`src/rtl/lsu_mem_ctrl_pkg.sv`:
```
// Shared definitions for the load/store controller: data width, memory
// address width, funct3 size codes, FSM states and small decode helpers.
package lsu_mem_ctrl_pkg;

    localparam int dw         = 64;
    localparam int MEM_ADDR_W = 16;

    // RV64I funct3 size/sign codes; 3'b111 is never a legal access
    typedef enum logic [2:0] {
        F3_B   = 3'b000,
        F3_H   = 3'b001,
        F3_W   = 3'b010,
        F3_D   = 3'b011,
        F3_BU  = 3'b100,
        F3_HU  = 3'b101,
        F3_WU  = 3'b110,
        F3_BAD = 3'b111
    } funct3_e;

    typedef enum logic [1:0] {
        IDLE   = 2'd0,
        ACCESS = 2'd1,
        RESP   = 2'd2
    } state_e;

    // Low-aligned byte mask for an access size (funct3[1:0])
    function automatic logic [7:0] size_mask(input logic [1:0] sz);
        logic [7:0] m;
        case (sz)
            2'b00:   m = 8'h01;
            2'b01:   m = 8'h03;
            2'b10:   m = 8'h0F;
            default: m = 8'hFF;
        endcase
        return m;
    endfunction

    // Stores only allow SB/SH/SW/SD; loads reject only 3'b111
    function automatic logic funct3_illegal(input logic we, input logic [2:0] f3);
        logic bad;
        if (we) begin
            bad = f3[2];
        end else begin
            bad = (f3 == 3'b111);
        end
        return bad;
    endfunction

    // Address not a multiple of the access size
    function automatic logic addr_misaligned(input logic [1:0] sz, input logic [2:0] lo);
        logic mis;
        case (sz)
            2'b00:   mis = 1'b0;
            2'b01:   mis = lo[0];
            2'b10:   mis = |lo[1:0];
            default: mis = |lo[2:0];
        endcase
        return mis;
    endfunction

endpackage

```
`src/rtl/lsu_mem_ctrl_if.sv`:
```
// Request/response handshake bundle between the MEM stage (master) and the
// load/store controller (slave).
interface lsu_mem_ctrl_if;
    import lsu_mem_ctrl_pkg::*;

    logic            req_valid;
    logic            req_ready;
    logic            req_we;
    logic [2:0]      req_funct3;
    logic [63:0]     req_addr;
    logic [dw-1:0]   req_wdata;
    logic            resp_valid;
    logic            resp_ready;
    logic [dw-1:0]   resp_rdata;
    logic            resp_fault;
    logic            resp_misaligned;

    modport master (
        output req_valid, req_we, req_funct3, req_addr, req_wdata, resp_ready,
        input  req_ready, resp_valid, resp_rdata, resp_fault, resp_misaligned
    );

    modport slave (
        input  req_valid, req_we, req_funct3, req_addr, req_wdata, resp_ready,
        output req_ready, resp_valid, resp_rdata, resp_fault, resp_misaligned
    );

endinterface

```
`src/rtl/lsu_mem_ctrl_load_ext.sv`:
```
// lsu_load_ext: picks the low 1/2/4/8 bytes of the raw memory word and
// sign- or zero-extends them according to funct3.
module lsu_load_ext
    import lsu_mem_ctrl_pkg::*;
(
    input  logic [2:0]    funct3,
    input  logic [dw-1:0] raw,
    output logic [dw-1:0] data
);

    // Size/sign selection of the loaded value
    always_comb begin
        data = {dw{1'b0}};
        case (funct3_e'(funct3))
            F3_B:    data = {{56{raw[7]}},  raw[7:0]};
            F3_H:    data = {{48{raw[15]}}, raw[15:0]};
            F3_W:    data = {{32{raw[31]}}, raw[31:0]};
            F3_D:    data = raw;
            F3_BU:   data = {56'h0, raw[7:0]};
            F3_HU:   data = {48'h0, raw[15:0]};
            F3_WU:   data = {32'h0, raw[31:0]};
            default: data = {dw{1'b0}};
        endcase
    end

endmodule

```
`src/rtl/lsu_mem_ctrl.sv`:
```
// lsu_mem_ctrl: one-at-a-time load/store controller in front of the 64 KiB
// byte-addressable data memory. IDLE -> ACCESS -> RESP per transaction.
// Optional feature macro: LSU_MISALIGN_TRAP_EN (trap accesses not aligned
// to their size instead of performing them byte-granular).
module lsu_mem_ctrl
    import lsu_mem_ctrl_pkg::*;
(
    input  logic                  clk,
    input  logic                  rst,
    lsu_mem_ctrl_if.slave         bus,
    output logic [7:0]            mem_w_mask,
    output logic [MEM_ADDR_W-1:0] mem_address,
    output logic [dw-1:0]         mem_write_data,
    input  logic [dw-1:0]         mem_read_data
);

    state_e                  state_r;
    logic                    req_ready_r;
    logic                    resp_valid_r;
    logic [dw-1:0]           resp_rdata_r;
    logic                    resp_fault_r;
    logic                    resp_mis_r;
    logic [7:0]              mask_r;
    logic [MEM_ADDR_W-1:0]   addr_r;
    logic [dw-1:0]           wdata_r;
    logic                    we_r;
    logic [2:0]              f3_r;
    logic                    fault_r;
    logic                    mis_r;

    logic                    fault_s;
    logic                    mis_s;
    logic [dw-1:0]           ext_s;

    // Classify the incoming request: out-of-range/illegal and misalignment
    always_comb begin
        fault_s = (|bus.req_addr[63:MEM_ADDR_W]) ||
                  funct3_illegal(bus.req_we, bus.req_funct3);
`ifdef LSU_MISALIGN_TRAP_EN
        mis_s = addr_misaligned(bus.req_funct3[1:0], bus.req_addr[2:0]);
`else
        mis_s = 1'b0;
`endif
    end

    lsu_load_ext u_load_ext (
        .funct3 (f3_r),
        .raw    (mem_read_data),
        .data   (ext_s)
    );

    // Transaction FSM; every output is a register so a reset mid-ACCESS
    // drops the write mask immediately
    always_ff @(posedge clk or posedge rst) begin
        if (rst) begin
            state_r      <= IDLE;
            req_ready_r  <= 1'b1;
            resp_valid_r <= 1'b0;
            resp_rdata_r <= {dw{1'b0}};
            resp_fault_r <= 1'b0;
            resp_mis_r   <= 1'b0;
            mask_r       <= 8'h00;
            addr_r       <= {MEM_ADDR_W{1'b0}};
            wdata_r      <= {dw{1'b0}};
            we_r         <= 1'b0;
            f3_r         <= 3'b000;
            fault_r      <= 1'b0;
            mis_r        <= 1'b0;
        end else begin
            case (state_r)
                IDLE: begin
                    if (bus.req_valid) begin
                        we_r        <= bus.req_we;
                        f3_r        <= bus.req_funct3;
                        addr_r      <= bus.req_addr[MEM_ADDR_W-1:0];
                        wdata_r     <= bus.req_wdata;
                        fault_r     <= fault_s;
                        mis_r       <= mis_s;
                        mask_r      <= (bus.req_we && !fault_s && !mis_s) ?
                                       size_mask(bus.req_funct3[1:0]) : 8'h00;
                        req_ready_r <= 1'b0;
                        state_r     <= ACCESS;
                    end else begin
                        state_r     <= IDLE;
                    end
                end
                ACCESS: begin
                    mask_r       <= 8'h00;
                    resp_valid_r <= 1'b1;
                    resp_rdata_r <= (!we_r && !fault_r && !mis_r) ? ext_s : {dw{1'b0}};
                    resp_fault_r <= fault_r;
                    resp_mis_r   <= mis_r;
                    state_r      <= RESP;
                end
                RESP: begin
                    if (bus.resp_ready) begin
                        resp_valid_r <= 1'b0;
                        req_ready_r  <= 1'b1;
                        state_r      <= IDLE;
                    end else begin
                        state_r      <= RESP;
                    end
                end
                default: begin
                    mask_r       <= 8'h00;
                    resp_valid_r <= 1'b0;
                    req_ready_r  <= 1'b1;
                    state_r      <= IDLE;
                end
            endcase
        end
    end

    assign bus.req_ready       = req_ready_r;
    assign bus.resp_valid      = resp_valid_r;
    assign bus.resp_rdata      = resp_rdata_r;
    assign bus.resp_fault      = resp_fault_r;
    assign bus.resp_misaligned = resp_mis_r;
    assign mem_w_mask          = mask_r;
    assign mem_address         = addr_r;
    assign mem_write_data      = wdata_r;

endmodule

```
`src/flat_wrapper.sv`:
```
// flat-port wrapper written by rule: the top's interface ports become plain ports
module lsu_mem_ctrl_flat import lsu_mem_ctrl_pkg::*;
  (clk, rst, mem_w_mask, mem_address, mem_write_data, mem_read_data, bus_req_valid, bus_req_we, bus_req_funct3, bus_req_addr, bus_req_wdata, bus_resp_ready, bus_req_ready, bus_resp_valid, bus_resp_rdata, bus_resp_fault, bus_resp_misaligned);
  lsu_mem_ctrl_if bus_i ();
  input  logic clk;
  input  logic rst;
  output logic [7:0] mem_w_mask;
  output logic [MEM_ADDR_W-1:0] mem_address;
  output logic [dw-1:0] mem_write_data;
  input  logic [dw-1:0] mem_read_data;
  input wire logic [$bits(bus_i.req_valid)-1:0] bus_req_valid;
  input wire logic [$bits(bus_i.req_we)-1:0] bus_req_we;
  input wire logic [$bits(bus_i.req_funct3)-1:0] bus_req_funct3;
  input wire logic [$bits(bus_i.req_addr)-1:0] bus_req_addr;
  input wire logic [$bits(bus_i.req_wdata)-1:0] bus_req_wdata;
  input wire logic [$bits(bus_i.resp_ready)-1:0] bus_resp_ready;
  output wire logic [$bits(bus_i.req_ready)-1:0] bus_req_ready;
  output wire logic [$bits(bus_i.resp_valid)-1:0] bus_resp_valid;
  output wire logic [$bits(bus_i.resp_rdata)-1:0] bus_resp_rdata;
  output wire logic [$bits(bus_i.resp_fault)-1:0] bus_resp_fault;
  output wire logic [$bits(bus_i.resp_misaligned)-1:0] bus_resp_misaligned;
  assign bus_i.req_valid = bus_req_valid;
  assign bus_i.req_we = bus_req_we;
  assign bus_i.req_funct3 = bus_req_funct3;
  assign bus_i.req_addr = bus_req_addr;
  assign bus_i.req_wdata = bus_req_wdata;
  assign bus_i.resp_ready = bus_resp_ready;
  assign bus_req_ready = bus_i.req_ready;
  assign bus_resp_valid = bus_i.resp_valid;
  assign bus_resp_rdata = bus_i.resp_rdata;
  assign bus_resp_fault = bus_i.resp_fault;
  assign bus_resp_misaligned = bus_i.resp_misaligned;
  lsu_mem_ctrl u_core (.clk(clk), .rst(rst), .bus(bus_i), .mem_w_mask(mem_w_mask), .mem_address(mem_address), .mem_write_data(mem_write_data), .mem_read_data(mem_read_data));
endmodule
```
`config.mk`:
```
export PLATFORM = asap7
export DESIGN_NAME = lsu_mem_ctrl_flat
export DESIGN_NICKNAME = d
export VERILOG_FILES = /design/src/rtl/lsu_mem_ctrl_pkg.sv /design/src/rtl/lsu_mem_ctrl_if.sv /design/src/rtl/lsu_mem_ctrl_load_ext.sv /design/src/rtl/lsu_mem_ctrl.sv /design/src/flat_wrapper.sv
export SDC_FILE = /design/constraint.sdc
export NUM_CORES = 1
export LEC_CHECK = 0
export BUFFER_PORTS_ARGS = -buffer_cell BUFx3_ASAP7_75t_R
export CAP_MARGIN = 20
export CORE_MARGIN = 1.2
export CORE_UTILIZATION = 30
export CORNER = TC
export DETAILED_ROUTE_END_ITERATION = 7
export SLEW_MARGIN = 30
export SYNTH_ARGS = -nofsm -noshare
export SYNTH_HDL_FRONTEND = slang
export SYNTH_SLANG_ARGS = --single-unit
```
`constraint.sdc`:
```
# times in ps, capacitances in fF
create_clock -name clk -period 2000 [get_ports clk]
set_input_delay 400 -clock clk [delete_from_list [all_inputs] [get_ports clk]]
set_output_delay 400 -clock clk [all_outputs]
set_load 0.5 [all_outputs]
```
== After elaboration in Yosys (flattened, before gate mapping) ==
Cells that the tools add are included.

* Add/sub/neg operators: 0
* Shift-type cells: 0
* Equal/unequal tests: 13
* Reductions and logical operators: 14
* Multiply operators: 0
* Bitwise logic cells: 3
* Magnitude comparators: 0
* Divide/modulo/power cells: 0
* Multiplexer cells: 15

{| class="wikitable"
|+ Operator list
! kind !! count
|-
| 64-bit case mux with 7 select lines || 1
|-
| 64-bit two-way mux || 1
|-
| 48-bit OR reduction || 1
|-
| 8-bit case mux with 3 select lines || 1
|-
| 8-bit two-way mux || 2
|-
| 8-bit case mux with 2 select lines || 1
|-
| 3-bit == test, second input constant || 4
|-
| 3-bit by 2-bit == test with 1-bit output, second input constant || 2
|-
| 1-bit case mux with 3 select lines || 2
|-
| 2-bit case mux with 3 select lines || 1
|-
| 2-bit AND reduction || 3
|-
| 1-bit two-way mux || 5
|-
| 2-bit by 1-bit == test with 1-bit output, second input constant || 2
|-
| 2-bit == test, second input constant || 2
|-
| 2-bit zero test || 2
|-
| 2-bit != test, second input constant || 2
|-
| 3-bit by 1-bit == test with 1-bit output, second input constant || 1
|-
| 1-bit zero test || 3
|-
| 3-bit zero test || 1
|-
| 1-bit NOT || 3
|-
| 3-bit AND reduction || 1
|-
| 1-bit logical AND || 2
|-
| 2-bit two-way mux || 1
|-
| 1-bit logical OR || 1
|}

* ROM bits: 0
* Output and inout port bits: 156
* Memory bits (writable): 0
* Memories kept: 0
* Word-level logic and storage cells: 56
* Input bits: 200
* Latch bits: 0
* Bits in registers: 162

== Depth between registers and ports, before layout ==
Gate-level depths: netlist of run 1.

* Depth after elaboration: 8
* Gate-level depth with buffers: 6
* Depth with buffers taken out: 6

== Cells and area by module ==
A second synthesis of run 1 with hierarchy kept.

* Cell total of the unflattened synthesis: 762
* Area total of the unflattened synthesis: 110.356 um^2

{| class="wikitable"
|+ Modules (own cells, without submodules)
! module !! area an instance (um^2) !! cells an instance !! times used !! sequential area each (um^2)
|-
| lsu_mem_ctrl || 99.071 || 641 || 1 || 59.895
|-
| lsu_load_ext || 11.285 || 121 || 1 || 0.000
|}

== Worst setup path after synthesis of run 1 ==
No wires, ideal clock.

* Path kind: input-to-reg
* Start point: input mem_read_data[31]
* End point: register u_core.resp_rdata_r[32], in the netlist u_core.bus.resp_rdata[32]
* Stages on the path: 5
* Buffers on the path: 1
* Path slack: 1440.6 ps
* Setup time: 27.1 ps
* Arrival: 532.2 ps
* Cell sequence: INVx1 > OR4x1 > BUFx2 > OA211x2 > OAI22x1

* Word-level cells in the longest chain between the ends: 2

{| class="wikitable"
|+ Ends and longest elaborated chain
! element !! line !! RTL
|-
| start: declaration || flat_wrapper.sv:10 || <nowiki>input logic [dw-1:0] mem_read_data;</nowiki>
|-
| 64-bit case mux with 7 select lines || lsu_mem_ctrl_load_ext.sv:14 || <nowiki>case (funct3_e'(funct3))</nowiki>
|-
| 64-bit two-way mux || lsu_mem_ctrl.sv:90 || <nowiki>resp_rdata_r <= (!we_r && !fault_r && !mis_r) ? ext_s : {dw{1'b0}};</nowiki>
|-
| end signal: assignment || lsu_mem_ctrl.sv:59 || <nowiki>resp_rdata_r <= {dw{1'b0}};</nowiki>
|-
| end signal: assignment || lsu_mem_ctrl.sv:90 ||
|-
| end: declaration || lsu_mem_ctrl.sv:20 || <nowiki>logic [dw-1:0] resp_rdata_r;</nowiki>
|}

No other way between the ends.
A chain may end at the register's enable or synchronous reset.

==> metrics.md, run 1 <==
| Metric | Value |
|---|---|
| Result of the run | `complete, no violations` |
| Register clock-pin slew on the reported worst setup and hold paths | `17 ps` |
| Core ar. | `370.6 sq um` |
| Placer's final routability congestion estimate | `0.5553` |
| First drt pass iteration count | `4` |
| Starting Density | `30.54%` |
| Biggest fanout along the worst timing path | `4` |
| Post-synthesis cell area | `113.2 sq um` |
| Number of warning messages in the yosys log | `1` |
| Clock network fraction of total power | `22.1%` |
| Worst clock skew | `6.541 ps` |
| Gates resized, CTS repair | `0` |
| Post-Synthesis Cells | `792` |
| Clk buf depth | `2` |
| Number of clock buffers inserted by TritonCTS | `17` |
| Wire length on M2 | `1214 microns` |
| Period utilization | `30.35%` |
| Vias per Instance | `6.388` |
| Hold violation total from the final report | `0` |
| Congestion Overflow GR | `0` |
| Antenna Diode Count | `0` |
| Source-to-sink clock delay at the later pin of the worst-skew pair | `87 ps` |
| Routed length on M3 | `1346 microns` |
| R2r endpoint | `u_core.bus.resp_rdata[36]` |
| Worst Hold Depth | `1` |
| Peak clock frequency supported by timing | `1.647 GHz` |
| Worst-case reg-to-reg path depth | `4` |
| Total internal power | `262.1 uW` |
| Worst-Margin Slew | `184.8 ps` |
| Ports placed on the boundary | `356` |
| Maximum level of the CTS H-tree | `4` |
| Clock period minus worst slack | `607.0 ps` |
| Top cell type's share of synthesized area | `52.92%` |
| Filler instances | `1896` |
| Critical path required time | `1600 ps` |
| Tot GR Track Use | `8.122%` |
| Setup TNS Final | `0 ps` |
| Worst Path Arrival | `207 ps` |
| Switching share of power | `33.07%` |
| Minimum setup slack among reg-to-reg paths | `1530 ps` |
| Fraction of power consumed by sequential logic | `32.3%` |
| Average size of a mapped cell | `0.1429 sq um` |
| IR drop worst, VDD | `0.0007368 V` |
| Buffers inserted during post-CTS setup optimization | `0` |
| Count of standard-cell rows | `71` |
| Fin. max-slew vios | `0` |
| Routed wl M4 | `509 microns` |
| Startpoint of the most critical hold path | `u_core.bus.resp_rdata[39]` |
| Fraction of the yosys area taken by sequential cells | `52.92%` |
| Post-layout net count | `1485` |
| Routed Antenna Nets | `0` |
| Cell variety after synth | `30` |
| Worst R2R Start | `u_core.f3_r[2]` |
| Clk sinks | `158` |
| Total leakage power | `0.1318 uW` |
| Per-cell routed wire length | `2.247 microns` |
| Share of total power in combinational logic | `45.6%` |
| Pwr dens | `2443 mW/mm^2` |
| Via count of the first global-routing pass | `8582` |
| Power after layout | `391.8 uW` |
| Count of endpoints failing setup in the final report | `0` |
| Core utilization of the finished layout | `43.28%` |
| Via count | `9199` |
| Root buffer cell | `BUFx4` |
| Die height | `21.82 microns` |
| Sw power | `129.6 uW` |
| Multi-input gate area in the final layout | `40.15 sq um` |
| Setup repair after global routing missed its margin | `false` |
| Detailed Place HPWL | `2390 microns` |
| Endpoint of the worst hold path | `u_core.bus.resp_rdata[39]` |
| DRT iter0 DRCs | `201` |
| Number of buffers added on ports | `354` |
| CP Launch Type | `flop` |
| Remaining DRCs | `0` |
| Hold/Removal Path Class | `reg -> reg` |
| Clock tree from TritonCTS | `built` |
| Most frequent cells in the layout | `357 x BUFx3, 190 x INVx1, 158 x DFFASRHQNx1, 158 x TIEHIx1, 87 x OA21x2` |
| Total Die Area | `476.2 sq um` |
| Final Routed Wirelength | `3236 microns` |
| Leading cell type in the layout, fill and taps excluded | `BUFx3` |
| Horizontal die dimension | `21.82 microns` |
| Area growth from synthesis to layout | `41.70%` |
| Seq. cell area | `59.89 sq um` |
| Share of cells above drive strength 1 | `48.61%` |
| Largest net degree at the start of global routing | `91` |
| Most area-consuming cells after synthesis | `DFFASRHQNx1 53%, OA21x2 7.8%, INVx1 7.4%` |
| Number of max-cap violations | `0` |
| Global-route wire length before repair | `4872 microns` |
| Critical path start-end classification | `reg -> out` |
| Register bit total from synthesis | `158` |
| Number of buffers added to fix hold violations after cts | `0` |
| Library cell occupying the most area in the post-synthesis netlist | `DFFASRHQNx1` |
| Sort of element at the end of the critical path | `output pin` |
| Relative slew slack | `42.25%` |
[worst max-delay path, stage by stage (launching register included)]
cell	delay (ps)
DFFASRHQNx1	71
INVx1	27
BUFx3	22
[sequential cells by signal (all words and copies together), names as in the netlist]
signal,count
u_core.state_r,2
u_core.bus.req_ready,1
u_core.fault_r,1
u_core.mem_address,16
u_core.mem_write_data,64
u_core.f3_r,3
u_core.we_r,1
u_core.bus.resp_fault,1
u_core.bus.resp_rdata,64
u_core.mem_w_mask,4
u_core.bus.resp_valid,1
[cell type report]
class / count / area share [%]
flip-flops and latches: 158 / 37.35
multi-input cells: 381 / 25.04
repair buffers: 373 / 22.00
inverters: 195 / 5.400
tie cells: 159 / 4.336
clock buffers: 26 / 2.964
well taps: 142 / 2.582
clock inverters: 6 / 0.3364
[worst max-delay path by stage]
stage | from | end | slack, ps
6_report | u_core.mem_w_mask[6] | mem_w_mask[5] | 1393
5_1_grt | u_core.mem_w_mask[6] | mem_w_mask[5] | 1379
4_1_cts | bus_req_valid | u_core.mem_w_mask[3] | 1287
3_5_place_dp | bus_req_valid | u_core.mem_w_mask[3] | 1202
3_3_place_gp | bus_req_valid | u_core.mem_w_mask[3] | 1175
2_1_floorplan | rst | u_core.bus.req_ready | 999
[power groups by stage]
stage,clock network [uW],registers [uW],logic [uW]
finish,86.8,126,179
global route,91.6,128,188
CTS,88.5,127,175
detailed placement,0,128,175
global placement,0,128,170
floorplan,0,125,121
[cell usage after synthesis (all sizes together)]
cell	n
OR4	13
OAI22	32
AO32	18
NAND2	8
BUF	56
OR3	33
AND4	7
NAND3	1
AOI22	1
OA211	32
TIEHI	1
AND3	4
AO22	34
OR2	83
AND2	4
AOI21	2
DFFASRHQN	158
OA22	1
AO21	14
INV	195
NOR2	7
TIELO	1
OA21	87
[through the flow]
step | hold slack [ps] | setup slack, ps | instances | cell area, sq um
floorplan | 55.07 | 999.3 | 949 | 120.1
finish | 56.19 | 1393 | 1440 | 160.4
global placement | 56.45 | 1175 | 1392 | 151.0
global route | 57.44 | 1379 | 1440 | 160.4
detailed placement | 56.70 | 1202 | 1400 | 152.8
CTS | 56.17 | 1287 | 1432 | 158.0
[per-layer routing]
layer	part of all wire [%]	global-route usage, %
M2	38	18.24
M3	42	13.78
M4	16	5.632
M5	5.1	2.858
M6	0	0
M7	0	0
[kinds of logic after synthesis]
family	count (synthesis)	share of synthesized area [%]
compound gates	221	22.77
buf+inv	251	11.53
flops	158	52.92
other cells	2	0.07729
simple gates	160	12.70
No activity file was read; power rests on OpenSTA's default activity.
==> run 2, diff against run 1 <==
--- a/config.mk
+++ b/config.mk
@@ -5,6 +5,7 @@
 export SDC_FILE = /design/constraint.sdc
 export NUM_CORES = 1
 export LEC_CHECK = 0
+export ABC_AREA = 1
 export BUFFER_PORTS_ARGS = -buffer_cell BUFx3_ASAP7_75t_R
 export CAP_MARGIN = 20
 export CORE_MARGIN = 1.2
==> constraint.sdc (replaced) <==
# times in ps, capacitances in fF
create_clock -name clk -period 590 [get_ports clk]
set_input_delay 118 -clock clk [delete_from_list [all_inputs] [get_ports clk]]
set_output_delay 118 -clock clk [all_outputs]
set_load 0.5 [all_outputs]
==> run 2 against run 1 <==
- global-route usage fell by 0.44 points
- first-iteration DRC count fell by 26%
- register-to-register slack worse by 1400 ps
- routed wire length is 3.0% lower
- critical endpoint is now u_core.bus.resp_rdata[3]
==> metrics.md, run 2 <==
| Metric | Value |
|---|---|
| Ports placed on the boundary | `356 (unchanged)` |
| Most frequent cell after synthesis | `INVx1` |
| Clk buf depth | `2 (unchanged)` |
| Largest net degree at the start of global routing | `124 (+36%)` |
| Setup TNS Final | `0 ps (unchanged)` |
| Most numerous cell types in the synthesized netlist | `187 x INVx1, 158 x DFFASRHQNx1, 141 x AO21x1` |
| Switching share of power | `36.58% (+3.5 points)` |
| Count of endpoints failing setup in the final report | `0 (unchanged)` |
| Starting Density | `30.49% (-0.047 points)` |
| Final worst hold slack | `33.82 ps (-22.37 ps)` |
| Fraction of the yosys area taken by sequential cells | `51.40% (-1.5 points)` |
| Register bit total from synthesis | `158 (unchanged)` |
| Number of warning messages in the yosys log | `1 (unchanged)` |
| Core utilization of the finished layout | `42.17% (-1.1 points)` |
| Root buffer cell | `BUFx4` |
| Number of max-cap violations | `0 (unchanged)` |
| IR drop worst, VDD | `0.002722 V (+270%)` |
| Clock period minus worst slack | `417.0 ps` |
| Setup repair after global routing missed its margin | `false` |
| Top cell type's share of synthesized area | `51.40% (-1.5 points)` |
| Fraction of power consumed by sequential logic | `35.6% (+3.3 points)` |
| Vias per Instance | `6.049 (-5.3%)` |
| Post-layout net count | `1514 (+2.0%)` |
| Share of total power in combinational logic | `47.8% (+2.2 points)` |
| Register clock-pin slew on the reported worst setup and hold paths | `19 ps (+2 ps)` |
| Critical path start-end classification | `reg -> reg` |
| Average size of a mapped cell | `0.1407 sq um (-1.5%)` |
| Clock network fraction of total power | `16.5% (-5.6 points)` |
| Finished layout cell area | `161.2 sq um (+0.48%)` |
| Standard cell area after detailed placement | `154.0 sq um (+0.83%)` |
| Source-to-sink clock delay at the later pin of the worst-skew pair | `86 ps (about the same)` |
| First drt pass iteration count | `3 (-1)` |
| Most frequent cells in the layout | `361 x BUFx3, 186 x INVx1, 158 x DFFASRHQNx1, 158 x TIEHIx1, 141 x AO21x1` |
| Power after layout | `1718 uW (+340%)` |
| Via count | `8898 (-3.3%)` |
| Total internal power | `1089 uW (+320%)` |
| Peak clock frequency supported by timing | `2.398 GHz` |
| Global-route wire length before repair | `4703 microns (-3.5%)` |
| Sw power | `628.4 uW (+390%)` |
| Share of cells above drive strength 1 | `32.71% (-16 points)` |
| Clk sinks | `158 (unchanged)` |
| Number of buffers added on ports | `354 (unchanged)` |
| Hold/Removal Path Class | `in -> async` |
| Worst Path Arrival | `483 ps (+276 ps)` |
| Number of buffers added to fix hold violations after cts | `0 (unchanged)` |
| Worst-Margin Slew | `165.5 ps (-19.33 ps)` |
| Count of standard-cell rows | `72 (+1.4%)` |
| Total Die Area | `488.8 sq um (+2.6%)` |
| Library cell occupying the most area in the post-synthesis netlist | `DFFASRHQNx1` |
| Maximum level of the CTS H-tree | `4 (unchanged)` |
| Remaining DRCs | `0 (unchanged)` |
| Post-Synthesis Cells | `828 (+4.5%)` |
| Detailed Place HPWL | `2420 microns (+1.2%)` |
| Congestion Overflow GR | `0 (unchanged)` |
| Per-cell routed wire length | `2.134 microns (-5.0%)` |
| Horizontal die dimension | `22.11 microns (+1.3%)` |
| Gates resized, CTS repair | `0 (unchanged)` |
| Area growth from synthesis to layout | `38.30%` |
| Cell variety after synth | `27 (-10%)` |
| Number of clock buffers inserted by TritonCTS | `17 (unchanged)` |
| Placer's final routability congestion estimate | `0.5449 (-1.9%)` |
| Routed Antenna Nets | `0 (unchanged)` |
| Antenna Diode Count | `0 (unchanged)` |
| Seq. cell area | `59.89 sq um (unchanged)` |
| Buffers inserted during post-CTS setup optimization | `0 (unchanged)` |
| Period utilization | `70.67%` |
| Worst clock skew | `6.128 ps (-0.4131 ps)` |
| Via count of the first global-routing pass | `8573 (-0.10%)` |
| Most frequently used flop master after synthesis | `DFFASRHQNx1` |
| Die height | `22.11 microns (+1.3%)` |
| Fin. max-slew vios | `0 (unchanged)` |
| DRT iter0 DRCs | `149 (-26%)` |
| Minimum setup slack among reg-to-reg paths | `173 ps (-1357 ps)` |
| Result of the run | `complete, no violations` |
| FFs w/ async S/R, synth | `100.0% (unchanged)` |
| Critical path required time | `656 ps (-944 ps)` |
| Multi-input gate area in the final layout | `42.47 sq um (+5.8%)` |
| Clock tree from TritonCTS | `built` |
| Final Routed Wirelength | `3139 microns (-3.0%)` |
| Total leakage power | `0.1191 uW (-9.7%)` |
| Hold violation total from the final report | `0 (unchanged)` |
| CP Launch Type | `flop` |
| Post-synthesis cell area | `116.5 sq um (+2.9%)` |
| Leading cell type in the layout, fill and taps excluded | `BUFx3` |
| Relative slew slack | `48.30% (+6.0 points)` |
| Sort of element at the end of the critical path | `flop` |
| Biggest fanout along the worst timing path | `57 (+53)` |
| Tot GR Track Use | `7.685% (-0.44 points)` |
| Filler instances | `1982 (+4.5%)` |
| Pwr dens | `10660 mW/mm^2 (+340%)` |
| Core ar. | `382.1 sq um (+3.1%)` |
| Most area-consuming cells after synthesis | `DFFASRHQNx1 51%, AO21x1 11%, NOR2x1 8.9%` |
[run 2: cell types whose count changed after synthesis, moves of 11 or more]
cell      before  now
AO22x1        22    8
NOR2x1         7  118
OA21x2        87   25
OR4x1         13    1
AO32x1        18    0
AO21x1        13  141
OR2x2         83    0
OR3x1         32    2
AOI211x1       0   32
OAI22x1       32    8
AO22x2        12    0
OA211x2       32    0
OAI21x1        0   52
NAND2x1        8   19
[run 2: cell families (layout without fill, tap and decap cells)]
group / after synthesis / count (layout) / share of synthesized area (%)
flip-flops: 158 / 158 / 51.40
buffers and inverters: 249 / 591 / 12.07
other: 2 / 159 / 0.07508
AO/OA/AOI/OAI: 267 / 267 / 24.79
AND/OR/NAND/NOR: 152 / 152 / 11.66
[run 2: layer usage]
metal | wire length [microns] | up-vias | global-route usage [%] | share of wire, %
M6 | 0 | 0 | 0 | 0
M1 | - | 3385 | - | -
M3 | 1274 | 630 | 12.87 | 41
M5 | 195 | 0 | 3.123 | 6.2
M7 | 0 | - | 0 | 0
M2 | 1137 | 4703 | 16.56 | 36
M4 | 530 | 180 | 5.884 | 17
[run 2: path summary, 6_finish.rpt]
path,to,cells after the start,from
max,u_core.bus.resp_rdata[3],7,u_core.state_r[0]
min,u_core.bus.resp_rdata[2],2,rst
max reg2reg,u_core.bus.resp_rdata[3],7,u_core.state_r[0]
min reg2reg,u_core.bus.resp_rdata[13],1,u_core.bus.resp_rdata[13]
max in group asynchronous,u_core.bus.resp_rdata[57],4,rst
min in group clk,u_core.mem_address[6],2,bus_req_addr[6]
[run 2: cell type report]
cell class / instances / share of cell area, %
Clock buffer: 20 / 2.370
Clock inverter: 12 / 1.040
Inverter: 191 / 5.266
Multi-Input combinational cell: 419 / 26.35
Sequential cell: 158 / 37.17
Tap cell: 144 / 2.606
Tie cell: 159 / 4.316
Timing Repair Buffer: 368 / 20.88
[run 2: power groups by stage]
stage	sequential, uW	clock [uW]	combinational, uW
2_1_floorplan	602	0	545
3_3_place_gp	618	0	813
3_5_place_dp	619	0	818
4_1_cts	613	290	821
5_1_grt	622	299	872
6_report	612	284	822
[run 2: critical path, cell delays in order (launching register included)]
cell and delay, ps:
DFFASRHQNx1 73, INVx3 56, AND2x4 51, INVx2 25, OR3x1 36, BUFx6f 40, NOR2x1 52, AO22x1 32
[run 2: stage by stage]
step / setup slack (ps) / std cells
global placement: 175.8 / 1435
detailed placement: 172.9 / 1435
global route: 154.5 / 1471
finish: 173.0 / 1471
floorplan: 170.5 / 985
CTS: 167.9 / 1467
